### src/rtl/tap_responder.sv
// IEEE 1149.1 TAP target that oversamples the JTAG pins on the system clock.
// It implements the 16-state TAP FSM, the instruction register, BYPASS, IDCODE and a boundary register.
module tap_responder #(
    parameter int unsigned         IR_LEN     = 8,
    parameter int unsigned         BSR_LEN    = 16,
    parameter logic [31:0]         IDCODE_VAL = 32'h1BEEF0A5,
    parameter logic [IR_LEN-1:0]   OP_EXTEST  = 8'h00,
    parameter logic [IR_LEN-1:0]   OP_SAMPLE  = 8'h01,
    parameter logic [IR_LEN-1:0]   OP_IDCODE  = 8'hFE,
    parameter logic [IR_LEN-1:0]   OP_BYPASS  = 8'hFF
) (
    input  logic               clk,
    input  logic               reset,
    input  logic               tck,
    input  logic               tms,
    input  logic               tdi,
    input  logic               trst,
    output logic               tdo,
    output logic               tdo_oe,
    input  logic [BSR_LEN-1:0] capture_in,
    output logic [BSR_LEN-1:0] update_out,
    output logic               extest_active,
    output logic [3:0]         tap_state,
    output logic [IR_LEN-1:0]  ir_out
);

    typedef enum logic [3:0] {
        TLR      = 4'hF, RTI      = 4'hC,
        SEL_DR   = 4'h7, CAP_DR   = 4'h6, SH_DR    = 4'h2, EX1_DR = 4'h1,
        PAUSE_DR = 4'h3, EX2_DR   = 4'h0, UPD_DR   = 4'h5,
        SEL_IR   = 4'h4, CAP_IR   = 4'hE, SH_IR    = 4'hA, EX1_IR = 4'h9,
        PAUSE_IR = 4'hB, EX2_IR   = 4'h8, UPD_IR   = 4'hD
    } tap_state_t;

    localparam logic [IR_LEN-1:0] IR_CAPTURE = IR_LEN'(2'b01);

    logic [1:0]         tck_sync, tms_sync, tdi_sync, trst_sync;
    logic               tck_prev;
    logic               tck_rise, tck_fall, tap_rst, tms_s, tdi_s;
    tap_state_t         state, next_state;
    logic [IR_LEN-1:0]  ir_shift;
    logic [31:0]        idcode_shift;
    logic [BSR_LEN-1:0] bsr_shift;
    logic [BSR_LEN:0]   bsr_cat;
    logic               bypass_reg;
    logic               sel_bsr, sel_idcode, dr_lsb;

    always_ff @(posedge clk or negedge reset) begin
        if (!reset) begin
            tck_sync  <= '0;
            tms_sync  <= '0;
            tdi_sync  <= '0;
            trst_sync <= '0;
            tck_prev  <= 1'b0;
        end else begin
            tck_sync  <= {tck_sync[0], tck};
            tms_sync  <= {tms_sync[0], tms};
            tdi_sync  <= {tdi_sync[0], tdi};
            trst_sync <= {trst_sync[0], trst};
            tck_prev  <= tck_sync[1];
        end
    end

    assign tck_rise = tck_sync[1] & ~tck_prev;
    assign tck_fall = ~tck_sync[1] & tck_prev;
    assign tap_rst  = ~trst_sync[1];
    assign tms_s    = tms_sync[1];
    assign tdi_s    = tdi_sync[1];

    always_ff @(posedge clk or negedge reset) begin
        if (!reset)        state <= TLR;
        else if (tap_rst)  state <= TLR;
        else if (tck_rise) state <= next_state;
    end

    always_comb begin
        next_state = state;
        case (state)
            TLR:      next_state = tms_s ? TLR      : RTI;
            RTI:      next_state = tms_s ? SEL_DR   : RTI;
            SEL_DR:   next_state = tms_s ? SEL_IR   : CAP_DR;
            CAP_DR:   next_state = tms_s ? EX1_DR   : SH_DR;
            SH_DR:    next_state = tms_s ? EX1_DR   : SH_DR;
            EX1_DR:   next_state = tms_s ? UPD_DR   : PAUSE_DR;
            PAUSE_DR: next_state = tms_s ? EX2_DR   : PAUSE_DR;
            EX2_DR:   next_state = tms_s ? UPD_DR   : SH_DR;
            UPD_DR:   next_state = tms_s ? SEL_DR   : RTI;
            SEL_IR:   next_state = tms_s ? TLR      : CAP_IR;
            CAP_IR:   next_state = tms_s ? EX1_IR   : SH_IR;
            SH_IR:    next_state = tms_s ? EX1_IR   : SH_IR;
            EX1_IR:   next_state = tms_s ? UPD_IR   : PAUSE_IR;
            PAUSE_IR: next_state = tms_s ? EX2_IR   : PAUSE_IR;
            EX2_IR:   next_state = tms_s ? UPD_IR   : SH_IR;
            UPD_IR:   next_state = tms_s ? SEL_DR   : RTI;
            default:  next_state = TLR;
        endcase
    end

    // OP_BYPASS needs no decode: every unrecognised opcode falls through to bypass.
    assign sel_bsr    = (ir_out == OP_EXTEST) || (ir_out == OP_SAMPLE);
    assign sel_idcode = (ir_out == OP_IDCODE);
    assign dr_lsb     = sel_bsr ? bsr_shift[0] : (sel_idcode ? idcode_shift[0] : bypass_reg);
    assign bsr_cat    = {tdi_s, bsr_shift};

    always_ff @(posedge clk or negedge reset) begin
        if (!reset) begin
            ir_shift      <= '0;
            idcode_shift  <= '0;
            bsr_shift     <= '0;
            bypass_reg    <= 1'b0;
            ir_out        <= OP_IDCODE;
            update_out    <= '0;
            tdo           <= 1'b1;
            tdo_oe        <= 1'b0;
            extest_active <= 1'b0;
        end else if (tap_rst) begin
            ir_shift      <= '0;
            idcode_shift  <= '0;
            bsr_shift     <= '0;
            bypass_reg    <= 1'b0;
            ir_out        <= OP_IDCODE;
            update_out    <= '0;
            tdo           <= 1'b1;
            tdo_oe        <= 1'b0;
            extest_active <= 1'b0;
        end else begin
            // Rise actions see the pre-transition state; fall actions see the new one.
            if (tck_rise) begin
                case (state)
                    CAP_IR: ir_shift <= IR_CAPTURE;
                    SH_IR:  ir_shift <= {tdi_s, ir_shift[IR_LEN-1:1]};
                    CAP_DR: begin
                        bypass_reg   <= 1'b0;
                        idcode_shift <= IDCODE_VAL;
                        bsr_shift    <= capture_in;
                    end
                    SH_DR: begin
                        if (sel_bsr)         bsr_shift    <= bsr_cat[BSR_LEN:1];
                        else if (sel_idcode) idcode_shift <= {tdi_s, idcode_shift[31:1]};
                        else                 bypass_reg   <= tdi_s;
                    end
                    default: ;
                endcase
            end
            if (tck_fall) begin
                case (state)
                    SH_IR: begin
                        tdo    <= ir_shift[0];
                        tdo_oe <= 1'b1;
                    end
                    SH_DR: begin
                        tdo    <= dr_lsb;
                        tdo_oe <= 1'b1;
                    end
                    default: tdo_oe <= 1'b0;
                endcase
                if (state == UPD_DR && sel_bsr) update_out <= bsr_shift;
            end
            if (state == TLR)                      ir_out <= OP_IDCODE;
            else if (tck_fall && state == UPD_IR)  ir_out <= ir_shift;
            extest_active <= (ir_out == OP_EXTEST);
        end
    end

    assign tap_state = state;

endmodule

### config.mk
export PLATFORM = asap7
export DESIGN_NAME = tap_responder
export DESIGN_NICKNAME = d
export VERILOG_FILES = /design/src/rtl/tap_responder.sv
export SDC_FILE = /design/constraint.sdc
export NUM_CORES = 1
export LEC_CHECK = 0
export BUFFER_PORTS_ARGS = -buffer_cell BUFx4_ASAP7_75t_R
export CORE_AREA = 3 3 18.7 20.4
export CORNER = TC
export DETAILED_ROUTE_END_ITERATION = 7
export DIE_AREA = 0 0 21.7 23.4
export PLACE_DENSITY = 0.5
export SLEW_MARGIN = 20
export SYNTH_ARGS = -nofsm -noshare
export SYNTH_HDL_FRONTEND = slang
export SYNTH_SLANG_ARGS = --single-unit
### constraint.sdc
# times in ps, capacitances in fF
create_clock -name clk -period 455 [get_ports clk]
set_clock_uncertainty 20 [all_clocks]
set_input_delay 0 -clock clk [delete_from_list [all_inputs] [get_ports clk]]
set_output_delay 0 -clock clk [all_outputs]
set_load 0.5 [all_outputs]
==> results.md, run 1 <==
* Status: completed
* Die width at 21.7 um
* Slew Viols, Final at 0
* Yosys warnings at 1
* Reg clk slew, reported paths at between 20 and 30 ps
* Proportion of layout cells with a drive suffix above 1 at 0.309
* R2R depth at 6
* # rows at 63
* RSZ-0062 raised after global routing: false
* Hold Crit Class: primary input to flip-flop
* Top_reg_cell synth: DFFASRHQNx1
* Aggregate global-route resource usage at 0.0369
* Crit-path slowest cell: DFFASRHQNx1
* Port buffer count at 52
* Die area at 508 um2
* Fmax at 2670 MHz
* Routed wl M4 at 83 um
* Post-Route WL at about 1500 um
* Grt ovf at 0
* H-tree depth at 3
* Top-area cell type share of the netlist area at 0.534
* RR Endpoint: idcode_shift[20]$_DFFE_PN0P_
* Biggest regs: idcode_shift (32), bsr_shift (16), update_out (16)
* CP Launch Type: flip-flop
* Placed insts at just under 700
* Residual DRC at 0
* Total power at 0.000429 W
* Worst-margin pin slew at between 150 and 200 ps
* Post-synth top cells: DFFASRHQNx1 (97), INVx1 (72), OA21x2 (33)
* Largest register FFs at 32
* Worst Setup End Kind: flip-flop
* Leakage power total at 57.7 nW
* Final setup vio count at 0
* Ys async rst share at 1.00
* CTS max path bufs at 2
* Most flop-heavy register: idcode_shift
* Worst-skew pair later-pin latency at ~67 ps
* Min Tclk post-route at 374 ps
* Antenna diode count at 0
* Fillers at 1,258
* Setup TNS Final at 0 ps
* Top post-synthesis cells by area: DFFASRHQNx1 (53%), OA21x2 (4.9%), OAI22x1 (4.9%), AOI211x1 (4.6%), INVx1 (4.6%)
* Fin crit share at 0.823
* WL M2 at approximately 650 um
* CP cell instances: OR4x1 -> OR5x2 -> AO22x2 -> BUFx3 -> OR3x1 -> OAI21x1
* Setup slack, reg-to-reg at 81 ps
* Cts hold-fix bufs at 64
* Area of the core at 266 um2
* Area Overhead vs Synth at 26.2%
* Synth area leader: DFFASRHQNx1
* Vias in the first global route at 4,397
* Max_cap viols at 0
* Worst-path fanout max at 16
* CTS buffer count at 9
* Max-slew headroom at 0.380
* Seq/Total Area, Yosys at 0.534
* Placement Cell Area at 80.1 um2
* Non-Filler Instances at 767
* Endpoint, Worst Hold: bsr_shift[11]$_DFFE_PN0P_
* Final layout net count at 658
* DRT iter0 DRCs at 158
* Clk Tree Root Cell: BUFx4
* VDD IR max at 1240 uV
* Final Hold Fails at 0
* Via count at 4,752
* Synthesized area per cell at 0.160 um2
* Worst EP required at 481 ps
* Hpwl dp at around 1000 um
* IO Count at 53
* Critical Path AT at 401 ps
* GP Congestion at approximately 0.53
* Delay-heaviest family, CP: simple AND/OR/NAND/NOR gates
* Die H at 23.4 um
* Synthesized flop and latch total at 97
* Pin count of the biggest net entering global routing at 56
* Initial core utilization at 0.259
* Drt first pass iters at 4
* WP buf/inv at 1
* Hold path cells at 7
* DRT antenna net count at 0
* Distinct cells, synth at 31
* CTS tree: built
* Reg-to-reg critical path startpoint: ir_out[3]$_DFFE_PN1P_
* Post-Synthesis Cells at 432
* Post-CTS Setup Bufs at 0
* Sink count of the clock tree at 97
* CP peak stage delay at approximately 77 ps
* Hold Path Origin: capture_in[11]
* M3 wire len at 760 um
* Most frequent cell after synthesis: DFFASRHQNx1
* Mapped cell area at ~69 um2
* Final Hold Slack at 4.56 ps
* Critical path type: flip-flop to flip-flop
* Final instance area at 86.9 um2
* Pwr per Cell Area at 4940 mW/mm2
* Wirelength per Cell at 2.01 um
* Global-route wire length before repair at 2410 um
* Vias/cell at between 6 and 7
report_power, final:
| part | total, W | internal, W | leakage, nW | switching (W) |
|---|---|---|---|---|
| clock | 0.000150 | 0.0000649 | 2.23 | 0.0000855 |
| combinational | 0.0000813 | 0.0000348 | 39.6 | 0.0000464 |
| sequential | 0.000197 | 0.000185 | 15.9 | 0.0000120 |
| total | 0.000429 | 0.000285 | 57.7 | 0.000144 |
cell usage in the layout (no fill, tap or decap), drive strengths merged, types with 5 or more instances in the layout:
| cell type | count |
|---|---|
| AO21 | 24 |
| AOI21 | 18 |
| AOI211 | 18 |
| AOI22 | 8 |
| BUF | 143 |
| DFFASRHQN | 97 |
| INV | 78 |
| NAND2 | 10 |
| NOR2 | 5 |
| OA21 | 33 |
| OA211 | 7 |
| OAI21 | 19 |
| OAI22 | 23 |
| OR3 | 16 |
| OR4 | 20 |
| TIEHI | 97 |
final cells by class:
type                            count  area (um2)  area share
Multi-Input combinational cell    226        25.8       0.297
Clock inverter                      3       0.262     0.00302
Sequential cell                    97        36.8       0.423
Tie cell                           97        4.24      0.0488
Tap cell                          126        3.67      0.0423
Inverter                           75        3.32      0.0382
Clock buffer                       13        1.55      0.0178
Timing Repair Buffer              130        11.3       0.130
logic make-up after synthesis:
group,share of synthesized area
AOI/OAI and AO/OA,0.271
buffers and inverters,0.0914
DFF,0.534
other,0.000635
and+or+nand+nor,0.103
layer usage:
metal  share of wire  global-route usage
M2              0.42              0.0866
M3              0.49              0.0708
M4             0.054             0.00789
M5             0.029              0.0141
M6                 0                   0
M7                 0                   0
worst max path at each step:
| stage | slack [ps] | cells after the start | to | start |
|---|---|---|---|---|
| floorplan | 126 | 6 | idcode_shift[1]$_DFFE_PN0P_ | ir_out[3]$_DFFE_PN1P_ |
| global placement | 87 | 6 | idcode_shift[26]$_DFFE_PN0P_ | ir_out[3]$_DFFE_PN1P_ |
| detailed placement | 85 | 6 | idcode_shift[26]$_DFFE_PN0P_ | ir_out[3]$_DFFE_PN1P_ |
| CTS | 82 | 6 | idcode_shift[20]$_DFFE_PN0P_ | ir_out[3]$_DFFE_PN1P_ |
| global route | 71 | 6 | idcode_shift[20]$_DFFE_PN0P_ | ir_out[3]$_DFFE_PN1P_ |
| finish | 81 | 6 | idcode_shift[20]$_DFFE_PN0P_ | ir_out[3]$_DFFE_PN1P_ |
worst reg2reg max path: stages, from the launching register on:
cell	delay (ps)
DFFASRHQNx1	77
OR4x1	43
OR5x2	68
AO22x2	53
BUFx3	44
OR3x1	38
OAI21x1	9
per-stage QoR:
step	setup WS (ps)	util
after CTS	81.8	0.326
after global routing	71.0	0.326
after global placement	87.2	0.301
after detailed placement	85.3	0.301
after floorplan	126	-
final	80.8	0.326
No activity file was read; power rests on OpenSTA's default activity.
==> run 2, diff against run 1 <==
==> constraint.sdc (replaced) <==
# times in ps, capacitances in fF
create_clock -name clk -period 383 [get_ports clk]
set_clock_uncertainty 20 [all_clocks]
set_input_delay 0 -clock clk [delete_from_list [all_inputs] [get_ports clk]]
set_output_delay 0 -clock clk [all_outputs]
set_load 0.5 [all_outputs]
==> results.md, run 2 (synthesized netlist as in run 1, its figures left out) <==
* Port buffer count at 52
* Fmax at 2780 MHz
* Final Hold Fails at 2
* Sink count of the clock tree at between 90 and 100
* Final Hold Slack at -0.395 ps
* Vias in the first global route at 4,617
* Wirelength per Cell at 2.02 um
* # rows at 63
* Slew Viols, Final at 0
* Via count at 4,779
* CTS max path bufs at 2
* Worst-path fanout max at 24
* Hpwl dp at 1080 um
* RSZ-0062 raised after global routing: false
* Worst-skew pair later-pin latency at 67 ps
* Failing checks: negative hold slack
* Pwr per Cell Area at ~5700 mW/mm2
* Antenna diode count at 0
* Die area at approximately 510 um2
* VDD IR max at approximately 1900 uV
* Fillers at ~1,300
* Final instance area at 87.0 um2
* Post-Route WL at 1550 um
* Total power at 0.000499 W
* Leakage power total at 58.3 nW
* Worst-margin pin slew at between 150 and 200 ps
* Die H at 23.4 um
* CP Launch Type: flip-flop
* Most frequent cells in the layout: DFFASRHQNx1 (97), TIEHIx1 (97), INVx1 (72)
* Clk Tree Root Cell: BUFx4
* Aggregate global-route resource usage at 0.0373
* Min Tclk post-route at 359 ps
* Area of the core at around 270 um2
* DRT iter0 DRCs at 123
* Setup TNS Final at 0 ps
* R2R depth at 6
* Area of the multi-input gates at 25.8 um2
* DRT antenna net count at 0
* Hold Crit Class: primary input to asynchronous set/reset pin
* Global-route wire length before repair at 2490 um
* Drt first pass iters at 4
* Max_cap viols at 0
* Vias/cell at 6.22
* Reg clk slew, reported paths at 31 ps
* Max-slew headroom at 0.400
* IO Count at 53
* Worst Setup End Kind: flip-flop
* Worst EP required at roughly 410 ps
* Register Area at 36.8 um2
* Initial core utilization at 0.259
* Critical path type: flip-flop to flip-flop
* Status: complete, but fails checks
* Placement Cell Area at roughly 81 um2
* CTS buffer count at 9
* Fin crit share at 0.938
* H-tree depth at 3
* Most flop-heavy register: idcode_shift
* Proportion of layout cells with a drive suffix above 1 at 0.310
* Final setup vio count at 0
* Critical Path AT at about 390 ps
* GP Congestion at ~0.53
* Final layout net count at 659
* Non-Filler Instances at 768
* Die width at between 20 and 25 um
* CTS tree: built
* Grt ovf at 0
* Largest register FFs at 32
* Post-CTS Setup Bufs at 0
* Residual DRC at 0
* Area Overhead vs Synth at 26.3%
* Biggest regs: idcode_shift (32), bsr_shift (16), update_out (16)
* Placed insts at ~690
* Pin count of the biggest net entering global routing at 64
## run 2: cell types whose count changed in the layout (fill, tap and decap cells not counted)
cell	before	now
BUFx8	3	1
BUFx3	10	11
BUFx2	67	63
INVx4	3	4
BUFx6f	1	4
INVx3	0	2
## run 2: final timing paths
path	end	from	slack [ps]
min reg2reg	trst_sync[1]$_DFF_PN0_	trst_sync[0]$_DFF_PN0_	23
min	idcode_shift[15]$_DFFE_PN0P_	reset	-0.4
max reg2reg	idcode_shift[11]$_DFFE_PN0P_	ir_out[2]$_DFFE_PN1P_	24
min in group clk	bsr_shift[11]$_DFFE_PN0P_	capture_in[11]	2
max in group asynchronous	tdo$_DFFE_PN1P_	reset	241
max	idcode_shift[11]$_DFFE_PN0P_	ir_out[2]$_DFFE_PN1P_	24
## run 2: stage by stage
step	setup WS [ps]	hold slack [ps]	util
after floorplan	54.3	-46.7	-
after global placement	34.6	-7.34	0.303
after detailed placement	33.0	-7.33	0.303
after CTS	29.0	0.0435	0.327
after global routing	19.4	0.507	0.327
final	23.6	-0.395	0.327
## run 2: cell type report
type,instances,area share
tie cells,97,0.0487
flip-flops and latches,97,0.422
well taps,126,0.0422
clock buffers,10,0.0129
clock inverters,6,0.00570
inverters,75,0.0382
multi-input cells,226,0.296
repair buffers,131,0.134
## run 2: power breakdown
group | switching, W | total, W | internal, W
Sequential | 0.0000141 | 0.000234 | 0.000220
Clock | 0.000106 | 0.000167 | 0.0000607
Combinational | 0.0000559 | 0.0000977 | 0.0000418
Total | 0.000176 | 0.000499 | 0.000323
## run 2: critical path, stage by stage, from the launching register on
cell	delay (ps)
DFFASRHQNx1	77
OR4x1	43
OR5x2	68
AO22x2	35
BUFx3	37
OR3x1	40
OAI21x1	10
## run 2: timing repair
| action | in CTS | in global routing |
|---|---|---|
| endpoints found under the setup margin | 0 | 0 |
| hold endpoints to repair | 83 | 0 |
| hold buffers | 64 | 0 |
## run 2: routing by layer
| metal | vias up | global-route usage | wire [um] |
|---|---|---|---|
| M5 | 0 | 0.0116 | 45 |
| M7 | - | 0 | 0 |
| M3 | 178 | 0.0750 | 764 |
| M1 | 1807 | - | - |
| M6 | 0 | 0 | 0 |
| M4 | 31 | 0.00909 | 78 |
| M2 | 2763 | 0.0848 | 661 |
==> run 3, diff against run 2 <==
--- a/config.mk
+++ b/config.mk
@@ -5,11 +5,12 @@
 export SDC_FILE = /design/constraint.sdc
 export NUM_CORES = 1
 export LEC_CHECK = 0
+export ABC_AREA = 1
 export BUFFER_PORTS_ARGS = -buffer_cell BUFx4_ASAP7_75t_R
-export CORE_AREA = 3 3 18.7 20.4
+export CORE_AREA = 3 3 19.7 21.6
 export CORNER = TC
 export DETAILED_ROUTE_END_ITERATION = 7
-export DIE_AREA = 0 0 21.7 23.4
+export DIE_AREA = 0 0 22.7 24.6
 export PLACE_DENSITY = 0.5
 export SLEW_MARGIN = 20
 export SYNTH_ARGS = -nofsm -noshare
==> results.md, run 3 <==
* Status: completed
* Pin count of the biggest net entering global routing at between 40 and 50
* # rows at 68
* Worst Setup End Kind: flip-flop
* Global-route wire length before repair at ~2700 um
* WL M2 at 683 um
* Antenna diode count at 0
* M3 wire len at 858 um
* Worst-skew pair later-pin latency at 68 ps
* Flop pwr share at 0.426
* Top_reg_cell synth: DFFASRHQNx1
* Final setup vio count at 0
* Critical Path AT at approximately 380 ps
* Synthesized flop and latch total at 97
* Post-Synthesis Cells at 540
* Sink count of the clock tree at 97
* Slew Viols, Final at 0
* Wirelength per Cell at roughly 1.9 um
* Via count at ~5,300
* Clock share of power at 0.301
* VDD IR max at 1920 uV
* R2R depth at 8
* Pwr per Cell Area at between 5000 and 6000 mW/mm2
* Largest register FFs at 32
* Critical path type: flip-flop to flip-flop
* CTS max path bufs at 2
* Die H at 24.6 um
* Top-area cell type share of the netlist area at 0.468
* Seq/Total Area, Yosys at 0.468
* Vias in the first global route at 5,051
* Vias/cell at around 6
* Crit-path slowest cell: DFFASRHQNx1
* Reg-to-reg critical path startpoint: tap_state[1]$_DFFE_PN1P_
* Synthesized area per cell at ~0.15 um2
* Pre-CTS setup slack at between 30 and 40 ps
* Worst-margin pin slew at 121 ps
* Fin crit share at 0.904
* RSZ-0062 raised after global routing: false
* Internal power at 0.000348 W
* CP cell instances: INVx6 -> NAND2x2 -> NOR2x2 -> NAND2x2 -> OAI21x1 -> BUFx10 -> NAND2x1 -> OAI21x1
* Distinct cells, synth at 29
* CP peak stage delay at 101 ps
* GP Congestion at 0.510
* Worst EP required at 412 ps
* Yosys warnings at 1
* Synth area leader: DFFASRHQNx1
* Fmax at 2890 MHz
* IO Count at 53
* Drt first pass iters at 4
* Initial core utilization at 0.257
* Comb pwr share at 0.273
* Most frequent cells in the layout: DFFASRHQNx1 (97), TIEHIx1 (97), NAND2x1 (86)
* Reg clk slew, reported paths at 31 ps
* Most flop-heavy register: idcode_shift
* Hold Path Origin: capture_in[7]
* Aggregate global-route resource usage at 0.0376
* Area of the core at 305 um2
* Biggest regs: idcode_shift (32), bsr_shift (16), update_out (16)
* Cts hold-fix bufs at 80
* Die width at 22.7 um
* Residual DRC at 0
* Post-Route WL at 1690 um
* Most frequent cell after synthesis: DFFASRHQNx1
* Ys async rst share at 1.00
* Die area at 558 um2
* Top post-synthesis cells by area: DFFASRHQNx1 (47%), NAND2x1 (9.6%), OAI21x1 (8.8%), AO21x1 (4.8%), NAND2x2 (4.5%)
* Worst-path fanout max at 35
* Hpwl dp at 1180 um
* Crit path from: tap_state[1]$_DFFE_PN1P_
* CTS tree: built
* Max-slew headroom at 0.623
* Hold Crit Class: primary input to flip-flop
* Port buffer count at 52
* Worst setup margin at around 37 ps
* H-tree depth at 3
* Switching Fraction at 0.380
* CTS buffer count at 9
* Setup TNS Final at 0 ps
* Proportion of layout cells with a drive suffix above 1 at 0.292
* Top Metal Used: M5
* DRT antenna net count at 0
* Post-synth top cells: DFFASRHQNx1 (97), NAND2x1 (86), INVx1 (75)
* Leakage power total at 68.8 nW
* Max_cap viols at 0
* P_sw at about 0.00021 W
* DRT iter0 DRCs at 73
* Post-CTS Setup Bufs at 0
* Grt ovf at 0
* Min Tclk post-route at 346 ps
* Mapped cell area at a little under 80 um2
* Final Hold Fails at 0
* Area Overhead vs Synth at 24.6%
* CP Launch Type: flip-flop
* Final layout net count at 782
* Routed wl M4 at 90 um
* Clk Tree Root Cell: BUFx4
* Hold path cells at 7
## run 3: metal layers
metal / GRT usage / up-vias
M1: - / 2069
M2: 0.0832 / 2975
M3: 0.0761 / 176
M4: 0.0118 / 43
M5: 0.0114 / 0
M6: 0 / 0
M7: 0 / -
## run 3: kinds of logic after synthesis
group | after synthesis | share of synthesized area
xor gates and xnor gates | 1 | 0.00204
AOI/OAI and AO/OA | 150 | 0.214
buffers and inverters | 115 | 0.0919
DFF | 97 | 0.468
other | 1 | 0.000557
and+or+nand+nor | 176 | 0.223
## run 3: layout make-up
type                       count  area [um2]
clock buffer                  11        1.20
tie                           97        4.24
fill                        1454         208
timing repair buffer         148        12.9
multi-input combinational    327        34.5
inverter                      80        3.66
tap                          136        3.97
sequential                    97        36.8
clock inverter                 5       0.656
## run 3: final timing paths
check                                                to  slack (ps)
min reg2reg                       tck_sync[1]$_DFF_PN0_          25
max                        idcode_shift[23]$_DFFE_PN0P_          37
max reg2reg                idcode_shift[23]$_DFFE_PN0P_          37
max in group asynchronous     bsr_shift[15]$_DFFE_PN0P_         235
min in group asynchronous     update_out[2]$_DFFE_PN0P_          15
min                            bsr_shift[7]$_DFFE_PN0P_           5
## run 3: per-stage QoR
| step | instance area, um2 | instances | power (W) | utilization | hold slack (ps) |
|---|---|---|---|---|---|
| floorplan | 82.7 | 636 | 0.000359 | - | -46.7 |
| global placement | 90.1 | 805 | 0.000387 | 0.295 | -7.35 |
| detailed placement | 90.1 | 805 | 0.000387 | 0.295 | -7.27 |
| CTS | 97.8 | 901 | 0.000569 | 0.320 | 2.24 |
| global route | 97.8 | 901 | 0.000586 | 0.320 | 2.22 |
| finish | 97.8 | 901 | 0.000562 | 0.320 | 4.98 |
## run 3: power by group through the flow
stage	sequential (W)	clock, W	combinational (W)
finish	0.000239	0.000169	0.000153
global route	0.000240	0.000182	0.000163
CTS	0.000239	0.000175	0.000155
detailed placement	0.000246	0	0.000141
global placement	0.000246	0	0.000141
floorplan	0.000241	0	0.000118
## run 3: worst max-delay path, delay by kind of cell (launching register included)
kind,cells,cell delay [ps]
flip-flops,1,101
AND/OR/NAND/NOR,4,66
buffers and inverters,2,75
AO/OA/AOI/OAI,2,49
